This design was run with a modified .lib file in place of the original IHP SG13G2 PDK's. Gate delays, capacitances and power were changed (see the excerpt below), so these are not the results of the original IHP SG13G2. The PDK's .lef, .gds and wire RC files are unchanged.

--- src/rtl/keypad_pkg.sv ---
// Shared keypad definitions: matrix size, key_code field positions and
// the emulator FSM state type.
package keypad_pkg;

  localparam int KP_ROWS     = 4;
  localparam int KP_COLS     = 4;
  localparam int KEY_ROW_MSB = 3;
  localparam int KEY_ROW_LSB = 2;
  localparam int KEY_COL_MSB = 1;
  localparam int KEY_COL_LSB = 0;

  typedef enum logic [2:0] {
    IDLE         = 3'd0,
    BOUNCE_PRESS = 3'd1,
    HELD         = 3'd2,
    BOUNCE_REL   = 3'd3,
    GAP          = 3'd4
  } kpemu_state_t;

endpackage

--- src/rtl/keypad_emulator_if.sv ---
// Press-request handshake plus the scanner-facing row/column lines.
interface keypad_emulator_if import keypad_pkg::*; ();

  logic [3:0]         key_code;
  logic               press_req;
  logic               ready;
  logic               busy;
  logic               done;
  logic [KP_COLS-1:0] kpc;
  logic [KP_ROWS-1:0] kpr;

  modport master (output key_code, press_req, kpc, input ready, busy, done, kpr);
  modport slave  (input key_code, press_req, kpc, output ready, busy, done, kpr);

endinterface

--- src/rtl/keypad_emulator.sv ---
// Emulates one matrix-keypad key press with contact bounce, hold and release gap.
// Define KPEMU_BOUNCE_EN to model bounce bursts; otherwise bounce states last one cycle.
module keypad_emulator import keypad_pkg::*; #(
  parameter int unsigned HOLD_CYCLES    = 2500000,
  parameter int unsigned BOUNCE_CYCLES  = 50000,
  parameter int unsigned BOUNCE_TOGGLES = 6,
  parameter int unsigned GAP_CYCLES     = 500000
) (
  input  logic clk,
  input  logic reset_n,
  keypad_emulator_if.slave kp
);

  kpemu_state_t       state;
  logic [31:0]        cnt;
  logic               closed;
  logic [1:0]         row_q, col_q;
  logic [KP_ROWS-1:0] kpr_q;
  logic               hold_end, gap_end;

  assign hold_end = (state == HELD) && (cnt == 32'(HOLD_CYCLES - 1));
  assign gap_end  = (state == GAP)  && (cnt == 32'(GAP_CYCLES - 1));

`ifdef KPEMU_BOUNCE_EN
  localparam int PW = (BOUNCE_TOGGLES > 2) ? $clog2(BOUNCE_TOGGLES) : 1;
  logic [PW-1:0] phase;
  logic          ph_end;
  assign ph_end = (cnt == 32'(BOUNCE_CYCLES - 1));
`endif

  always_ff @(posedge clk or negedge reset_n) begin
    if (!reset_n) begin
      state  <= IDLE;
      cnt    <= '0;
      closed <= 1'b0;
      row_q  <= '0;
      col_q  <= '0;
`ifdef KPEMU_BOUNCE_EN
      phase  <= '0;
`endif
    end else begin
      case (state)
        IDLE: if (kp.press_req) begin
          row_q  <= kp.key_code[KEY_ROW_MSB:KEY_ROW_LSB];
          col_q  <= kp.key_code[KEY_COL_MSB:KEY_COL_LSB];
          state  <= BOUNCE_PRESS;
          closed <= 1'b1;
          cnt    <= '0;
`ifdef KPEMU_BOUNCE_EN
          phase  <= '0;
`endif
        end
        BOUNCE_PRESS, BOUNCE_REL: begin
`ifdef KPEMU_BOUNCE_EN
          // even toggle count leaves closed at the following state's level
          if (ph_end) begin
            cnt    <= '0;
            closed <= ~closed;
            if (phase == PW'(BOUNCE_TOGGLES - 1)) begin
              phase <= '0;
              state <= (state == BOUNCE_PRESS) ? HELD : GAP;
            end else begin
              phase <= phase + 1'b1;
            end
          end else begin
            cnt <= cnt + 1'b1;
          end
`else
          cnt   <= '0;
          state <= (state == BOUNCE_PRESS) ? HELD : GAP;
`endif
        end
        HELD: if (hold_end) begin
          state  <= BOUNCE_REL;
          closed <= 1'b0;
          cnt    <= '0;
        end else begin
          cnt <= cnt + 1'b1;
        end
        GAP: if (gap_end) begin
          state <= IDLE;
          cnt   <= '0;
        end else begin
          cnt <= cnt + 1'b1;
        end
        default: begin
          state  <= IDLE;
          cnt    <= '0;
          closed <= 1'b0;
        end
      endcase
    end
  end

  // a row is pulled low only while the selected column is driven low
  for (genvar r = 0; r < KP_ROWS; r++) begin : g_row
    always_ff @(posedge clk or negedge reset_n) begin
      if (!reset_n) kpr_q[r] <= 1'b1;
      else          kpr_q[r] <= ~((row_q == 2'(r)) && closed && !kp.kpc[col_q]);
    end
  end

  assign kp.ready = (state == IDLE);
  assign kp.busy  = (state != IDLE);
  assign kp.done  = gap_end;
  assign kp.kpr   = kpr_q;

endmodule

--- src/flat_wrapper.sv ---
// flat-port wrapper written by rule: the top's interface ports become plain ports
module keypad_emulator_flat import keypad_pkg::*;
#(
  parameter int unsigned HOLD_CYCLES    = 2500000,
  parameter int unsigned BOUNCE_CYCLES  = 50000,
  parameter int unsigned BOUNCE_TOGGLES = 6,
  parameter int unsigned GAP_CYCLES     = 500000
)
  (clk, reset_n, kp_key_code, kp_press_req, kp_kpc, kp_ready, kp_busy, kp_done, kp_kpr);
  keypad_emulator_if kp_i ();
  input  logic clk;
  input  logic reset_n;
  input wire logic [$bits(kp_i.key_code)-1:0] kp_key_code;
  input wire logic [$bits(kp_i.press_req)-1:0] kp_press_req;
  input wire logic [$bits(kp_i.kpc)-1:0] kp_kpc;
  output wire logic [$bits(kp_i.ready)-1:0] kp_ready;
  output wire logic [$bits(kp_i.busy)-1:0] kp_busy;
  output wire logic [$bits(kp_i.done)-1:0] kp_done;
  output wire logic [$bits(kp_i.kpr)-1:0] kp_kpr;
  assign kp_i.key_code = kp_key_code;
  assign kp_i.press_req = kp_press_req;
  assign kp_i.kpc = kp_kpc;
  assign kp_ready = kp_i.ready;
  assign kp_busy = kp_i.busy;
  assign kp_done = kp_i.done;
  assign kp_kpr = kp_i.kpr;
  keypad_emulator #(.HOLD_CYCLES(HOLD_CYCLES), .BOUNCE_CYCLES(BOUNCE_CYCLES), .BOUNCE_TOGGLES(BOUNCE_TOGGLES), .GAP_CYCLES(GAP_CYCLES)) u_core (.clk(clk), .reset_n(reset_n), .kp(kp_i));
endmodule
--- config.mk ---
export PLATFORM = ihp-sg13g2
export DESIGN_NAME = keypad_emulator_flat
export DESIGN_NICKNAME = d
export VERILOG_FILES = /design/src/rtl/keypad_pkg.sv /design/src/rtl/keypad_emulator_if.sv /design/src/rtl/keypad_emulator.sv /design/src/flat_wrapper.sv
export SDC_FILE = /design/constraint.sdc
export NUM_CORES = 1
export LEC_CHECK = 0
export ABC_AREA = 1
export BUFFER_PORTS_ARGS = -buffer_cell sg13g2_buf_2
export CAP_MARGIN = 20
export CORE_ASPECT_RATIO = 0.9
export CORE_MARGIN = 25
export CORE_UTILIZATION = 31
export DETAILED_ROUTE_END_ITERATION = 8
export LIB_FILES = /design/modified/sg13g2_stdcell_typ_1p20V_25C.lib
export REMOVE_ABC_BUFFERS = 1
export SLEW_MARGIN = 10
export SYNTH_ARGS = -nofsm -noshare
export SYNTH_HDL_FRONTEND = slang
export SYNTH_SLANG_ARGS = --single-unit
--- constraint.sdc ---
create_clock -name clk -period 3.8 [get_ports clk]
set_clock_uncertainty 0.05 [all_clocks]
set_input_delay 0.38 -clock clk [delete_from_list [all_inputs] [get_ports clk]]
set_output_delay 0.38 -clock clk [all_outputs]
set_load 0.01 [all_outputs]
--- ihp-sg13g2_excerpts/config.mk ---
# Some lines of ihp-sg13g2/config.mk
# A value set with ?= is a default, which the design's own settings replace.
export DONT_USE_CELLS += \
sg13g2_lgcp_1 \
sg13g2_sighold \
sg13g2_slgcp_1 \
sg13g2_dfrbp_2
export IO_PLACER_V ?= Metal2
export IO_PLACER_H ?= Metal3
export MIN_ROUTING_LAYER    ?= Metal2
export MAX_ROUTING_LAYER    ?= Metal5
--- ihp-sg13g2_excerpts/tech.lef ---
# Some lines of ihp-sg13g2/lef/sg13g2_tech.lef
LAYER Metal2
  TYPE ROUTING ;
  DIRECTION VERTICAL ;
  PITCH 0.48 ;
  WIDTH 0.20 ;
END Metal2
LAYER Metal3
  TYPE ROUTING ;
  DIRECTION HORIZONTAL ;
  PITCH 0.42 ;
  WIDTH 0.20 ;
END Metal3
LAYER Metal4
  TYPE ROUTING ;
  DIRECTION VERTICAL ;
  PITCH 0.48 ;
  WIDTH 0.20 ;
END Metal4
LAYER Metal5
  TYPE ROUTING ;
  DIRECTION HORIZONTAL ;
  PITCH 0.42 ;
  WIDTH 0.20 ;
END Metal5
# Some lines of ihp-sg13g2/lef/sg13g2_stdcell.lef
SITE CoreSite
  CLASS CORE ;
  SIZE 0.48 BY 3.78 ;
END CoreSite
--- ihp-sg13g2_excerpts/setRC.tcl ---
# Some lines of ihp-sg13g2/setRC.tcl
# kohm/um and pF/um, for estimates until the routed wires are extracted.
set_layer_rc -layer Metal2 -resistance 2.53519E-03 -capacitance 1.69121E-04
set_layer_rc -layer Metal3 -resistance 1.54329E-03 -capacitance 1.82832E-04
set_layer_rc -layer Metal4 -resistance 6.31424E-04 -capacitance 1.66454E-04
set_layer_rc -layer Metal5 -resistance 6.84051E-04 -capacitance 8.57431E-05
set_wire_rc -signal -resistance 2.07259E-03 -capacitance 1.73072E-04
set_wire_rc -clock -resistance 2.48603E-03 -capacitance 1.44812E-04
--- ihp-sg13g2_excerpts/modified/cells.lib ---
/* modified .lib: these are not the original PDK's values */
/* An excerpt, not the whole library; the values are the modified ones that the flow read. Cells:
   for some kinds of gate, the type with the most total area after synthesis of run 1. It also
   covers part of the worst setup path after layout of run 1. Delay tables are given for some arcs
   of that path, cut to the rows and columns near its slews and loads. Of an arc's conditions, only
   those that set its delay on the path are kept. The other tables are samples, cut to their first
   index points. Other cells, attributes and tables are omitted. */
/* /design/modified/sg13g2_stdcell_typ_1p20V_25C.lib (modified) */
library (sg13g2_stdcell_typ_1p20V_25C) {
  delay_model : table_lookup;
  capacitive_load_unit (1,pf);
  leakage_power_unit : "1pW";
  time_unit : "1ns";
  voltage_unit : "1V";
  nom_voltage : 1.2;
  power_lut_template (POWER_7x7ds1) {
    variable_1 : input_transition_time;
    variable_2 : total_output_net_capacitance;
  }
  lu_table_template (TIMING_DELAY_7x7ds1) {
    variable_1 : input_net_transition;
    variable_2 : total_output_net_capacitance;
  }
  power_lut_template (passive_POWER_7x1ds1) {
    variable_1 : input_transition_time;
  }
  cell (sg13g2_a21oi_1) {
    area : 9.072;
    cell_leakage_power : 88.1473;
    pin (Y) {
      direction : "output";
      function : "!((A1*A2)+B1)";
      timing () {
        related_pin : "B1";
        timing_sense : negative_unate;
        timing_type : combinational;
        when : "(A1 * !A2)";
        cell_rise (TIMING_DELAY_7x7ds1) {
          index_1 ("0.0186, 0.0966, 0.174");
          index_2 ("0.001, 0.0234");
          values ( \
            "0.0858485, 0.345091", \
            "0.13866, 0.413451", \
            "0.170842, 0.478643" \
          );
        }
      }
    }
    pin (A1) {
      direction : "input";
      capacitance : 0.00337559;
    }
    pin (A2) {
      direction : "input";
      capacitance : 0.00341543;
    }
    pin (B1) {
      direction : "input";
      capacitance : 0.00322368;
    }
  }
  cell (sg13g2_and3_1) {
    area : 12.7008;
    cell_leakage_power : 98.2635;
    pin (X) {
      direction : "output";
      function : "(A*B*C)";
      timing () {
        related_pin : "A";
        timing_sense : positive_unate;
        timing_type : combinational;
        cell_rise (TIMING_DELAY_7x7ds1) {
          index_1 ("0.0186, 0.0966");
          index_2 ("0.001, 0.0234");
          values ( \
            "0.15373, 0.283019", \
            "0.208107, 0.338269" \
          );
        }
      }
    }
    pin (A) {
      direction : "input";
      capacitance : 0.00319501;
    }
    pin (B) {
      direction : "input";
      capacitance : 0.00316816;
    }
    pin (C) {
      direction : "input";
      capacitance : 0.00317832;
    }
  }
  cell (sg13g2_buf_1) {
    area : 7.2576;
    cell_leakage_power : 69.4997;
    pin (X) {
      direction : "output";
      function : "A";
      timing () {
        related_pin : "A";
        timing_sense : positive_unate;
        timing_type : combinational;
        cell_rise (TIMING_DELAY_7x7ds1) {
          index_1 ("0.3294, 0.6408, 1.263");
          index_2 ("0.039, 0.0648");
          values ( \
            "0.369279, 0.476695", \
            "0.438176, 0.545455", \
            "0.537304, 0.643728" \
          );
        }
      }
    }
    pin (A) {
      direction : "input";
      capacitance : 0.00271607;
    }
  }
  cell (sg13g2_dfrbpq_1) {
    area : 48.9888;
    cell_leakage_power : 413.518;
    pin (Q) {
      direction : "output";
      function : "IQ";
      timing () {
        related_pin : "CLK";
        timing_sense : non_unate;
        timing_type : rising_edge;
        cell_fall (TIMING_DELAY_7x7ds1) {
          index_1 ("0.0186, 0.0966");
          index_2 ("0.001, 0.0234");
          values ( \
            "0.194399, 0.263489", \
            "0.241786, 0.311035" \
          );
        }
      }
    }
    pin (CLK) {
      direction : "input";
      capacitance : 0.00360058;
      internal_power () {
        rise_power (passive_POWER_7x1ds1) {
          index_1 ("0.0186, 0.0966");
          values ( \
            "0.0175644, 0.0169502" \
          );
        }
      }
    }
    pin (D) {
      direction : "input";
      capacitance : 0.00184551;
    }
    pin (RESET_B) {
      direction : "input";
      capacitance : 0.00661266;
    }
    ff (IQ,IQN) {
      clear : "RESET_B'";
      clocked_on : "CLK";
      next_state : "D";
    }
  }
  cell (sg13g2_inv_1) {
    area : 5.4432;
    cell_leakage_power : 37.1719;
    pin (Y) {
      direction : "output";
      function : "!(A)";
      timing () {
        related_pin : "A";
        timing_sense : negative_unate;
        timing_type : combinational;
        cell_rise (TIMING_DELAY_7x7ds1) {
          index_1 ("0.0186, 0.0966, 0.174, 0.3294");
          index_2 ("0.001, 0.0234, 0.039, 0.0648, 0.108");
          values ( \
            "0.0263228, 0.108668, 0.164015, 0.255379, 0.408198", \
            "0.0509868, 0.163045, 0.220598, 0.312257, 0.465213", \
            "0.0633079, 0.206118, 0.270383, 0.36602, 0.519494", \
            "0.078656, 0.272751, 0.35381, 0.465025, 0.628836" \
          );
        }
      }
      internal_power () {
        related_pin : "A";
        rise_power (POWER_7x7ds1) {
          index_1 ("0.0186, 0.0966, 0.174");
          index_2 ("0.001, 0.0234");
          values ( \
            "0.00162466, 0.00208921", \
            "0.00162417, 0.00183061", \
            "0.0018205, 0.00177101" \
          );
        }
      }
    }
    pin (A) {
      direction : "input";
      capacitance : 0.00283878;
    }
  }
  cell (sg13g2_mux2_1) {
    area : 18.144;
    cell_leakage_power : 167.511;
    pin (X) {
      direction : "output";
      function : "(!S*A0)+(S*A1)";
      timing () {
        related_pin : "A0";
        timing_sense : positive_unate;
        timing_type : combinational;
        cell_rise (TIMING_DELAY_7x7ds1) {
          index_1 ("0.0186, 0.0966");
          index_2 ("0.001, 0.0234");
          values ( \
            "0.115866, 0.219437", \
            "0.16795, 0.272008" \
          );
        }
      }
    }
    pin (A0) {
      direction : "input";
      capacitance : 0.00333666;
    }
    pin (A1) {
      direction : "input";
      capacitance : 0.00346153;
    }
    pin (S) {
      direction : "input";
      capacitance : 0.00606037;
    }
  }
  cell (sg13g2_nand2_1) {
    area : 7.2576;
    cell_leakage_power : 44.6851;
    pin (Y) {
      direction : "output";
      function : "!(A*B)";
      internal_power () {
        related_pin : "B";
        rise_power (POWER_7x7ds1) {
          index_1 ("0.0186, 0.0966, 0.174");
          index_2 ("0.001, 0.0234, 0.039");
          values ( \
            "0.00295395, 0.00317737, 0.00314", \
            "0.00272294, 0.00297123, 0.0029791", \
            "0.00289911, 0.00287784, 0.00293404" \
          );
        }
      }
    }
    pin (A) {
      direction : "input";
      capacitance : 0.00305909;
    }
    pin (B) {
      direction : "input";
      capacitance : 0.00315681;
    }
  }
  cell (sg13g2_nand2b_1) {
    area : 9.072;
    pin (Y) {
      direction : "output";
      function : "!(!A_N*B)";
      timing () {
        related_pin : "B";
        timing_sense : negative_unate;
        timing_type : combinational;
        cell_fall (TIMING_DELAY_7x7ds1) {
          index_1 ("0.0186, 0.0966, 0.174");
          index_2 ("0.001, 0.0234, 0.039");
          values ( \
            "0.0617043, 0.215985, 0.320233", \
            "0.0997056, 0.273785, 0.379541", \
            "0.122944, 0.324095, 0.43512" \
          );
        }
      }
    }
    pin (A_N) {
      direction : "input";
      capacitance : 0.00237671;
    }
    pin (B) {
      direction : "input";
      capacitance : 0.00320689;
    }
  }
  cell (sg13g2_nor2_1) {
    area : 7.2576;
    cell_leakage_power : 55.5587;
    pin (Y) {
      direction : "output";
      function : "!(A+B)";
    }
    pin (A) {
      direction : "input";
      capacitance : 0.00389207;
    }
    pin (B) {
      direction : "input";
      capacitance : 0.0037364;
    }
  }
  cell (sg13g2_nor2_2) {
    area : 10.8864;
    pin (Y) {
      direction : "output";
      function : "!(A+B)";
      timing () {
        related_pin : "B";
        timing_sense : negative_unate;
        timing_type : combinational;
        cell_rise (TIMING_DELAY_7x7ds1) {
          index_1 ("0.0186, 0.0966");
          index_2 ("0.039, 0.0648");
          values ( \
            "0.229061, 0.347222", \
            "0.284282, 0.403271" \
          );
        }
      }
    }
    pin (A) {
      direction : "input";
      capacitance : 0.00742825;
    }
    pin (B) {
      direction : "input";
      capacitance : 0.00717353;
    }
  }
  cell (sg13g2_o21ai_1) {
    area : 9.072;
    cell_leakage_power : 70.9184;
    pin (Y) {
      direction : "output";
      function : "!((A1+A2)*B1)";
      timing () {
        related_pin : "B1";
        timing_sense : negative_unate;
        timing_type : combinational;
        when : "(!A1 * A2)";
        cell_fall (TIMING_DELAY_7x7ds1) {
          index_1 ("0.0966, 0.174, 0.3294, 0.6408");
          index_2 ("0.001, 0.0234");
          values ( \
            "0.0692802, 0.222622", \
            "0.0841813, 0.268188", \
            "0.103246, 0.338453", \
            "0.127835, 0.439798" \
          );
        }
      }
    }
    pin (A1) {
      direction : "input";
      capacitance : 0.00421444;
    }
    pin (A2) {
      direction : "input";
      capacitance : 0.00417575;
    }
    pin (B1) {
      direction : "input";
      capacitance : 0.00401204;
    }
  }
  cell (sg13g2_or4_1) {
    area : 14.5152;
    cell_leakage_power : 101.769;
    pin (X) {
      direction : "output";
      function : "(A+B+C+D)";
      timing () {
        related_pin : "A";
        timing_sense : positive_unate;
        timing_type : combinational;
        cell_rise (TIMING_DELAY_7x7ds1) {
          index_1 ("0.0186, 0.0966");
          index_2 ("0.001, 0.0234");
          values ( \
            "0.0709275, 0.144051", \
            "0.116162, 0.189124" \
          );
        }
      }
    }
    pin (A) {
      direction : "input";
      capacitance : 0.00225143;
    }
    pin (B) {
      direction : "input";
      capacitance : 0.00217252;
    }
    pin (C) {
      direction : "input";
      capacitance : 0.00214402;
    }
    pin (D) {
      direction : "input";
      capacitance : 0.00207259;
    }
  }
  cell (sg13g2_xnor2_1) {
    area : 14.5152;
    cell_leakage_power : 118.808;
    pin (Y) {
      direction : "output";
      function : "!(A^B)";
      timing () {
        related_pin : "A";
        timing_sense : non_unate;
        timing_type : combinational;
        cell_rise (TIMING_DELAY_7x7ds1) {
          index_1 ("0.0186, 0.0966");
          index_2 ("0.001, 0.0234");
          values ( \
            "0.0707149, 0.24234", \
            "0.106519, 0.284158" \
          );
        }
      }
    }
    pin (A) {
      direction : "input";
      capacitance : 0.0069148;
    }
    pin (B) {
      direction : "input";
      capacitance : 0.00625862;
    }
  }
}
The following results are with the modified .lib, not the original.
== Word level (Yosys, flattened, before mapping) ==
Cells that the tools add are included.
Storage, ports and cells
  register bits: 44
  latch bits: 0
  RAM bits: 0
  memory bits (read-only): 0
  bits of input ports: 11
  output and inout port bits: 7
  word-level logic and storage cells: 61
  memories: 0
Cells by class
  add/sub/neg operators: 1
  $mul: 0
  divide/modulo/power cells: 0
  $lt $le $gt $ge: 1
  eq/ne operators: 12
  shift operators: 0
  muxes and demuxes: 14
  bitwise operators: 5
  reduce and logical (&&, ||, !) cells: 19
Operators by type and width (count)
  two-way mux 32 bit: 3
  case mux 32 bit (3 select lines): 1
  adder 32 x 1 -> 32 bit (second input constant): 1
  == test 32 x 19 -> 1 bit (second input constant): 1
  == test 32 x 22 -> 1 bit (second input constant): 1
  two-way mux 3 bit: 4
  case mux 3 bit (4 select lines): 1
  logical AND 1 bit: 10
  == test 3 x 2 -> 1 bit (second input constant): 2
  AND reduction 3 bit: 2
  inverter 1 bit: 5
  == test 2 bit (second input constant): 2
  != test 2 bit (second input constant): 2
  == test 3 x 1 -> 1 bit (second input constant): 1
  == test 3 bit (second input constant): 1
  logical NOT 3 bit: 1
  less-than comparator 2 x 3 -> 1 bit (second input constant): 1
  two-way mux 1 bit: 3
  case mux 1 bit (3 select lines): 1
  nonzero test 3 bit: 1
  OR reduction 3 bit: 1
  binary-select mux 1 bit (select 2 bit): 1
  == test 2 x 1 -> 1 bit (second input constant): 1
  logical NOT 2 bit: 1
  other kinds (4): 4

== Longest topological paths before layout ==
Gate-level depths: netlist of run 1.
  depth in word-level cells: 5
  depth in mapped cells: 13
  mapped depth without buffers: 13

== Least setup slack after synthesis of run 1 ==
No wires, ideal clock.
  kind: register to register
  start: register u_core.cnt[0]
  end: register u_core.cnt[17]
  library setup time: 178 ps
  arrival time: 2085 ps
  required time: 3572 ps
  slack: 1486 ps
  cell stages (with the launch flop): 12
  path buffers: 0
  period minus slack after synthesis: 2314 ps
  cell sequence: dfrbpq_1 -> nand2_2 -> or3_2 -> inv_1 -> nand4_1 -> nor4_2 -> nand2b_1 -> nand2_1 -> nor2_1 -> inv_1 -> nand2_1 -> a21oi_1
On the way
  word-level cells in the longest chain between the ends: 4
  elaborated cells between the ends (all ways): 8
  those cells by class: 1 x add/sub; 2 x eq/ne; 3 x mux; 2 x reduce/logical
Ends and longest elaborated chain
  from (decl): line keypad_emulator.sv:15  | logic [31:0] cnt;
  from (signal assigned): line keypad_emulator.sv:78  | cnt <= cnt + 1'b1;
  from (signal assigned): line keypad_emulator.sv:84  | cnt <= cnt + 1'b1;
  == test 32 x 19 -> 1 bit: line keypad_emulator.sv:22  | assign gap_end = (state == GAP) && (cnt == 32'(GAP_CYCLES - 1));
  logical AND 1 bit: line keypad_emulator.sv:22
  via kp_done: line flat_wrapper.sv:18  | output wire logic [$bits(kp_i.done)-1:0] kp_done;
  two-way mux 32 bit: line keypad_emulator.sv:80  | GAP: if (gap_end) begin
  case mux 32 bit (3 select lines): line keypad_emulator.sv:42  | case (state)
The timed path passes the listed nets, and every way through them passes these cells.
A chain may end at the register's enable or synchronous reset.

== Final worst setup path of run 1 ==
  start: register u_core.state[2]
  end: register u_core.cnt[11]
On the way
  word-level cells in the longest chain between the ends: 4
  elaborated cells between the ends (all ways): 9
  those cells by class: 3 x eq/ne; 3 x mux; 3 x reduce/logical
Ends and longest elaborated chain
  from (decl): line keypad_emulator.sv:14  | kpemu_state_t state;
  from (signal assigned): line keypad_emulator.sv:70  | state <= (state == BOUNCE_PRESS) ? HELD : GAP;
  == test 3 bit / == test 3 x 2 -> 1 bit (equally long branches): line keypad_emulator.sv:22, keypad_emulator.sv:42, keypad_emulator.sv:21
  logical AND 1 bit, on equally long branches: line keypad_emulator.sv:22, keypad_emulator.sv:21
  two-way mux 32 bit, on equally long branches: line keypad_emulator.sv:80, keypad_emulator.sv:73
  case mux 32 bit (3 select lines): line keypad_emulator.sv:42
Several ways; a longest one is shown, not always the timed one.

== Use of the excerpt's cells after synthesis of run 1 ==
Instances and area
  dfrbpq_1: count 44, area 2155.5 um2
  nand2_1: count 42, area 304.8 um2
  inv_1: count 54, area 293.9 um2
  o21ai_1: count 25, area 226.8 um2
  nor2_1: count 29, area 210.5 um2
  a21oi_1: count 14, area 127.0 um2
  or4_1: count 5, area 72.6 um2
  nand2b_1: count 6, area 54.4 um2
  mux2_1: count 2, area 36.3 um2
  xnor2_1: count 2, area 29.0 um2
  buf_1: count 2, area 14.5 um2
  and3_1: count 1, area 12.7 um2
  nor2_2: count 1, area 10.9 um2
  other types (17): count 57, area 606.0 um2
  all cells: count 284, area 4155.0 um2

== Worst setup path after layout of run 1, arc by arc ==
With extracted wires. A load is pins plus wire; the timer also models wire resistance, so a delay can differ from the table's value at that load.
Launch
  kind: register to register
  clock arrival at the launching flip-flop: 0.3875 ns
Arc by arc
  dfrbpq_1: timing arc CLK to Q, transitions rise to fall, wire delay to the input 0.0000 ns, slew at the input 0.0758 ns, load capacitance 0.0032 pF, arc delay 0.2360 ns
  inv_1: timing arc A to Y, transitions fall to rise, wire delay to the input 0.0000 ns, slew at the input 0.0257 ns, load capacitance 0.0121 pF, arc delay 0.0708 ns
  nand2b_1: timing arc B to Y, transitions rise to fall, wire delay to the input 0.0000 ns, slew at the input 0.0721 ns, load capacitance 0.0149 pF, arc delay 0.1920 ns
  nor2_1: timing arc B to Y, transitions fall to rise, wire delay to the input 0.0000 ns, slew at the input 0.1635 ns, load capacitance 0.0110 pF, arc delay 0.2241 ns
  inv_1: timing arc A to Y, transitions rise to fall, wire delay to the input 0.0001 ns, slew at the input 0.1983 ns, load capacitance 0.0109 pF, arc delay 0.1278 ns
  nor2_2: timing arc B to Y, transitions fall to rise, wire delay to the input 0.0001 ns, slew at the input 0.0927 ns, load capacitance 0.0488 pF, arc delay 0.3260 ns
  buf_1: timing arc A to X, transitions rise to rise, wire delay to the input 0.0010 ns, slew at the input 0.3387 ns, load capacitance 0.0416 pF, arc delay 0.3813 ns
  nor2_1: timing arc A to Y, transitions rise to fall, wire delay to the input 0.0015 ns, slew at the input 0.2633 ns, load capacitance 0.0308 pF, arc delay 0.3363 ns
  inv_1: timing arc A to Y, transitions fall to rise, wire delay to the input 0.0004 ns, slew at the input 0.2389 ns, load capacitance 0.0434 pF, arc delay 0.3223 ns
  o21ai_1: timing arc B1 to Y, transitions rise to fall, wire delay to the input 0.0004 ns, slew at the input 0.2687 ns, load capacitance 0.0048 pF, arc delay 0.1320 ns
  a21oi_1: timing arc B1 to Y, transitions fall to rise, wire delay to the input 0.0000 ns, slew at the input 0.1043 ns, load capacitance 0.0045 pF, arc delay 0.1850 ns
At the end point
  arrival time: 2.9248 ns
  required time: 3.9558 ns
  slack: 1.0310 ns

The following results are with the modified .lib, not the original.
==> results of run 1 <==
-- state kept, by name (all words and copies together) (netlist names) --
| register | flops |
|---|---|
| u_core.kp.kpr | 4 |
| u_core.state | 3 |
| u_core.closed | 1 |
| u_core.row_q | 2 |
| u_core.cnt | 32 |
| u_core.col_q | 2 |
-- cell families after synthesis --
group                  count (synthesis)  share of synthesized area [%]
AND/OR/NAND/NOR                      136                           29.3
buffers and inverters                 58                           7.77
flip-flops                            44                           51.9
AO/OA/AOI/OAI                         42                           9.48
XOR/XNOR                               2                          0.699
multiplexers                           2                          0.873
-- cells in the mapped netlist, drive strengths merged --
library cell / n
or3: 4
dfrbpq: 44
or4: 5
mux2: 2
a221oi: 1
xnor2: 2
and3: 1
nor2: 30
nand3b: 2
nand3: 13
nor2b: 6
inv: 56
a21o: 2
buf: 2
nor3: 11
nand2: 45
nand2b: 8
a21oi: 14
nor4: 5
or2: 1
o21ai: 25
nand4: 5
-- power by group through the flow --
stage / logic, mW / clock network [mW] / registers (mW)
2_1_floorplan: 0.193 / 0 / 1.15
3_3_place_gp: 0.293 / 0 / 1.15
3_5_place_dp: 0.295 / 0 / 1.16
4_1_cts: 0.296 / 0.314 / 1.13
5_1_grt: 0.330 / 0.335 / 1.13
6_report: 0.292 / 0.311 / 1.13
-- through the flow --
stage | util (%) | hold slack [ns] | cell area, um^2
2_1_floorplan | - | 0.313 | 4140
3_3_place_gp | 34.0 | 0.326 | 4370
3_5_place_dp | 34.0 | 0.353 | 4370
4_1_cts | 35.3 | 0.191 | 4530
5_1_grt | 35.3 | 0.166 | 4530
6_report | 35.3 | 0.204 | 4530
-- layer usage --
metal | up-vias | GRT usage, % | share of wire, %
Metal1 | 1028 | - | -
Metal2 | 854 | 9.03 | 51
Metal3 | 38 | 6.30 | 45
Metal4 | 0 | 0.0959 | 3.6
Metal5 | - | 0 | 0
-- placed cells by master, fill, tap and decap left out, types with 6 or more instances in the layout --
master,n
buf_1,10
dfrbpq_1,44
buf_2,21
nor3_1,10
inv_1,54
buf_4,9
nand2b_1,6
o21ai_1,25
a21oi_1,14
nor2_1,29
nand3_1,13
nand2_1,42
-- worst reg2reg max path, stage by stage (launching register included) --
cell and delay (ns):
dfrbpq_1 0.24, inv_1 0.07, nand2b_1 0.19, nor2_1 0.22
inv_1 0.13, nor2_2 0.33, buf_1 0.38, nor2_1 0.34
inv_1 0.32, o21ai_1 0.13, a21oi_1 0.19
-- worst min-delay path by stage --
stage	start	endpoint	slack (ns)	cells past startpoint
3_3_place_gp	u_core.row_q[1]$_DFFE_PN0P_	u_core.kp.kpr[3]$_DFF_PN1_	0.33	2
2_1_floorplan	u_core.row_q[1]$_DFFE_PN0P_	u_core.kp.kpr[3]$_DFF_PN1_	0.31	2
5_1_grt	reset_n	u_core.col_q[1]$_DFFE_PN0P_	0.17	1
6_report	reset_n	u_core.col_q[1]$_DFFE_PN0P_	0.20	1
3_5_place_dp	u_core.row_q[1]$_DFFE_PN0P_	u_core.kp.kpr[2]$_DFF_PN1_	0.35	2
4_1_cts	reset_n	u_core.col_q[1]$_DFFE_PN0P_	0.19	1
-- cell type report --
class / instances / area, um^2
fillers: 834 / 8320
repair buffers: 27 / 227
flip-flops and latches: 44 / 2160
inverters: 56 / 308
multi-input cells: 182 / 1680
clock buffers: 13 / 167
==> results by group, run 1 <==
Outcome
  – Status: finished, final reports clean

Routing
  – Wire per inst: 23.0 um
  – Router iterations before antenna repair: 4
  – DRC viols: 0
  – Metal4 wire len: 267 um
  – Antenna Nets Post-Route: 0
  – WL Metal2: 3800 um
  – Via Count: 1920
  – Drt first-iter violations: 96
  – Metal3 wire length: 3340 um
  – Vias per cell: 5.96
  – WL final: 7410 um

Floorplan
  – Site Rows: 28
  – Initial Utilization: 32.3%
  – Die Area: 27500 um^2
  – I/O Pins: 18
  – Die Y: 160 um
  – Tap Count: 0
  – Core Box Area: 12900 um^2
  – Die width: 172 um

Critical path
  – Crit path max fanout: 8
  – Crit path capture: u_core.cnt[11]$_DFFE_PN0P_
  – R2r startpoint: u_core.state[2]$_DFFE_PN0P_
  – CP max-delay cell: buf_1
  – R2r setup slk: 1.03 ns
  – CP Data Arrival Time: 2.92 ns
  – Cell family with most CP delay: simple AND/OR/NAND/NOR gates
  – Worst reg2reg path depth: 10
  – Crit-path max cell delay: 0.38 ns
  – Setup crit start kind: flop
  – Cell Chain, Critical Path: inv_1 > nand2b_1 > nor2_1 > inv_1 > nor2_2 > buf_1 > nor2_1 > inv_1 > o21ai_1 > a21oi_1
  – Buf/Inv on CP: 4
  – Worst Setup End Kind: flop
  – Crit path launch: u_core.state[2]$_DFFE_PN0P_
  – Req. time, crit path: 3.96 ns
  – CP Depth: 10
  – RR Endpoint: u_core.cnt[11]$_DFFE_PN0P_
  – CP most frequent cell: inv_1
  – Setup CP Type: flop to flop

Global routing
  – First-pass GRT wire length: 12000 um
  – Total track usage: 3.79%
  – Global route total overflow: 0
  – Vias in the first global route: 1981
  – Initial antenna violation count: 0
  – Pin count of the biggest net entering global routing: 9

Yosys
  – Sequential share of the synthesized area: 51.9%
  – Synthesized netlist cell count: 284
  – Synth top area cells: dfrbpq_1 (52%), nand2_1 (7.3%), inv_1 (7.1%)
  – Warnings, synthesis: 1
  – Cell taking the most area after synthesis: dfrbpq_1
  – Avg Cell Area, Syn: 14.6 um^2
  – Post-synth cell types: 30
  – Number of synthesized register bits: 44
  – Synthesized area: 4150 um^2
  – Post-synth top area share: 51.9%

Placed design
  – Routability congestion estimate: 0.471
  – Worst slack, placed: 1.05 ns
  – IO Port Bufs: 17
  – Placed cells: 309
  – Final HPWL DP: 5850 um

Clock network
  – Post-CTS Setup Bufs: 0
  – Deepest clock path buffer count: 2
  – CTS sink cnt: 44
  – Insertion delay to the later sink of the worst-skew pair: 0.39 ns
  – Clk slew on worst S/H paths: 0.08 ns
  – Post-cts resize count: 0
  – Hold_buf cts: 0
  – Max H-tree Level: 3
  – Total CTS buffers: 9
  – CTS tree: done
  – Root buffer cell: buf_4

STA
  – Setup violators final: 0
  – Slew margin rel.: 82.1%
  – Final hold violations: 0
  – Slew Limit Fails: 0
  – Fin crit share: 72.9%
  – Max-fanout violation count: 0
  – FMAX: 361 MHz
  – Slew @ Worst Pin: 0.448 ns
  – Setup_tns: 0 ns
  – Final setup margin: 1.03 ns
  – RSZ-0062 raised after global routing: no
  – Period minus WS final: 2.77 ns

Power and ir drop
  – Leakage: 405 nW
  – Power share of the sequential group: 65.2%
  – Clk pwr share: 17.9%
  – Switching share of power: 18.6%
  – Int Power: 1.41 mW
  – Total power: 1.74 mW
  – VDD IR max: 4.92 mV
  – P_sw: 0.323 mW
  – Power per Cell Area: 383 nW/um^2
  – Comb pwr share: 16.8%

Cells and area
  – Final non-filler cell total: 322
  – Nets@finish: 331
  – Diodes inserted: 0
  – Area Overhead vs Synth: 9.13%
  – Share of layout cells above drive strength 1: 13.0%

Hold path
  – Hold crit path type: input pin to asynchronous set/reset pin

Flow run
  – Number of max-cap violations: 0
Note: power is estimated with default switching activity, not from simulation.
==> run 2: changes to the inputs <==
Clock period 3.8 ns to 2.6 ns, I/O delays scaled along.
The following results are with the modified .lib, not the original.
==> run 2 against run 1 <==
  * Worst hold slack got worse by 0.10 ns
  * Worst setup slack got worse by 1.0 ns
  * Fmax up 7.6%
  * Non-clock buffer count increased by 23
  * Sequential share of layout area is 2.0 points lower
  * Final area rose by 4.6%
  * Cell count rose by 7.1%
  * Wire length increased by 0.39%
  * Combinational power is 61% higher
  * Global-route usage about the same
  * Highest routed layer unchanged
==> results by group, run 2 (synthesized netlist as in run 1, its figures left out) <==
Outcome
  – Status: finished, final reports clean

Placed design
  – IO Port Bufs: 17 (unchanged)
  – Final HPWL DP: 5630 um (-3.7%)
  – Worst slack, placed: 0.00938 ns (-1.04 ns)
  – Routability congestion estimate: 0.472 (+0.21%)

Critical path
  – CP Data Arrival Time: 2.79 ns (-0.13 ns)
  – Req. time, crit path: 2.81 ns (-1.15 ns)
  – Setup CP Type: flop to flop
  – Worst Setup End Kind: flop
  – Buf/Inv on CP: 1 (-3)
  – Cell Chain, Critical Path: nand2_2 > or3_2 > nor2b_2 > nand2_2 > nor3_2 > nand4_1 > inv_2 > nand2b_2 > nand2b_2 > o21ai_1 > nand2_2 > nand2_2 > o21ai_1
  – CP most frequent cell: nand2_2
  – Setup crit start kind: flop
  – Cell family with most CP delay: simple AND/OR/NAND/NOR gates
  – CP max-delay cell: nand4_1
  – Crit-path max cell delay: 0.29 ns (-0.09 ns)
  – Crit path max fanout: 4 (-4)

Cells and area
  – Nets@finish: 354 (+6.9%)
  – Most flops, register: u_core.cnt
  – Register area: 2160 um^2 (+0.25%)
  – Commonest non-fill, non-tap cells in the layout: inv_1 (53), dfrbpq_1 (41), nand2_1 (38)
  – Filler cells: 840 (+0.72%)
  – Max reg flops: 32 (unchanged)
  – Area Overhead vs Synth: 14.2%
  – Multi-input combinational cell area: 1700 um^2 (+1.6%)
  – Diodes inserted: 0 (unchanged)
  – Share of layout cells above drive strength 1: 15.9% (+2.9 points)
  – Most common cell after layout, fill and taps aside: inv_1

Floorplan
  – Die width: 172 um (unchanged)
  – Die Area: 27500 um^2 (unchanged)
  – Tap Count: 0 (unchanged)
  – I/O Pins: 18 (unchanged)
  – Core Box Area: 12900 um^2 (unchanged)
  – Initial Utilization: 32.3% (unchanged)
  – Die Y: 160 um (unchanged)
  – Site Rows: 28 (unchanged)

STA
  – Slew Limit Fails: 0 (unchanged)
  – Final hold violations: 0 (unchanged)
  – Setup violators final: 0 (unchanged)
  – FMAX: 388 MHz (+7.6%)
  – Max-fanout violation count: 0 (unchanged)
  – Slew margin rel.: 83.7% (+1.6 points)
  – Final setup margin: 0.0259 ns (-1.01 ns)
  – Fin crit share: 99.0% (+26 points)
  – Slew @ Worst Pin: 0.409 ns (-0.0390 ns)
  – Period minus WS final: 2.57 ns (-0.195 ns)
  – RSZ-0062 raised after global routing: yes

Routing
  – WL final: 7440 um (+0.39%)
  – Drt first-iter violations: 98 (+2.1%)
  – Wire per inst: 21.6 um (-6.3%)
  – Via Count: 2017 (+5.1%)
  – Router iterations before antenna repair: 4 (unchanged)
  – Antenna Nets Post-Route: 0 (unchanged)
  – DRC viols: 0 (unchanged)
  – Vias per cell: 5.85 (-2.0%)

Global routing
  – Initial antenna violation count: 0 (unchanged)
  – Vias in the first global route: 2007 (+1.3%)
  – Global route total overflow: 0 (unchanged)
  – Pin count of the biggest net entering global routing: 9 (unchanged)
  – First-pass GRT wire length: 11900 um (-0.97%)
  – Total track usage: 3.77% (-0.021 points)

Power and ir drop
  – Power per Cell Area: 545 nW/um^2 (+42%)
  – VDD IR max: 6.88 mV (+40%)
  – Leakage: 392 nW (-3.1%)
  – Total power: 2.59 mW (+49%)

Clock network
  – Clk slew on worst S/H paths: 0.09 ns (about the same)
  – Root buffer cell: buf_4
  – Deepest clock path buffer count: 2 (unchanged)
  – Total CTS buffers: 9 (unchanged)
  – CTS sink cnt: 44 (unchanged)
  – Hold_buf cts: 0 (unchanged)
  – Insertion delay to the later sink of the worst-skew pair: 0.41 ns (+0.02 ns)
  – CTS tree: done
  – Max H-tree Level: 3 (unchanged)

Hold path
  – Hold crit path type: input pin to flop

Flow run
  – Number of max-cap violations: 0 (unchanged)
-- run 2: area by class of cell --
cell class / count / area share, %
clock buffers: 13 / 3.52
inverters: 56 / 6.54
repair buffers: 50 / 8.49
multi-input cells: 182 / 35.9
flip-flops and latches: 44 / 45.5
-- run 2: power breakdown --
part           switching (mW)  total, mW  internal (mW)
logic                   0.276      0.470          0.195
registers              0.0346       1.66           1.62
clock network           0.182      0.458          0.276
total                   0.492       2.59           2.09
-- run 2: timing repair --
item / CTS / global route
setup buffers: 7 / 15
pin swaps: 0 / 9
gates resized for setup: 0 / 11
setup endpoints to repair: 2 / 12
-- run 2: path summary, 6_finish.rpt --
| path | start | to | slack, ns | depth (start not counted) |
|---|---|---|---|---|
| max in group asynchronous | reset_n | u_core.cnt[20]$_DFFE_PN0P_ | 1.54 | 3 |
| setup reg to reg | u_core.cnt[0]$_DFFE_PN0P_ | u_core.cnt[16]$_DFFE_PN0P_ | 0.03 | 13 |
| hold / removal | kp_key_code[2] | u_core.row_q[0]$_DFFE_PN0P_ | 0.10 | 2 |
| hold reg to reg | u_core.row_q[1]$_DFFE_PN0P_ | u_core.kp.kpr[2]$_DFF_PN1_ | 0.37 | 2 |
| min in group asynchronous | reset_n | u_core.col_q[1]$_DFFE_PN0P_ | 0.16 | 1 |
| setup / recovery | u_core.cnt[0]$_DFFE_PN0P_ | u_core.cnt[16]$_DFFE_PN0P_ | 0.03 | 13 |
-- run 2: metrics by stage --
step           hold WS [ns]  util [%]  cells  cell area, um^2  TNS [ns]
2_1_floorplan         0.313         -    282             4140         0
3_3_place_gp          0.327      34.4    315             4420         0
3_5_place_dp          0.349      34.4    315             4420         0
4_1_cts              0.0829      36.1    335             4640         0
5_1_grt              0.0643      36.9    345             4740    -0.694
6_report              0.101      36.9    345             4740         0
-- run 2: per-layer routing --
layer / vias to the layer above / routed length, um / track usage, %
Metal2: 893 / 3780 / 8.76
Metal4: 0 / 237 / 0.0959
Metal1: 1077 / - / -
Metal5: - / 0 / 0
Metal3: 47 / 3420 / 6.44
-- run 2: worst register-to-register path, stage delays in order (launching register included) --
cell      delay (ns)
dfrbpq_2        0.28
nand2_2         0.09
or3_2           0.23
nor2b_2         0.12
nand2_2         0.14
nor3_2          0.13
nand4_1         0.29
inv_2           0.11
nand2b_2        0.13
nand2b_2        0.26
o21ai_1         0.26
nand2_2         0.18
nand2_2         0.08
o21ai_1         0.07
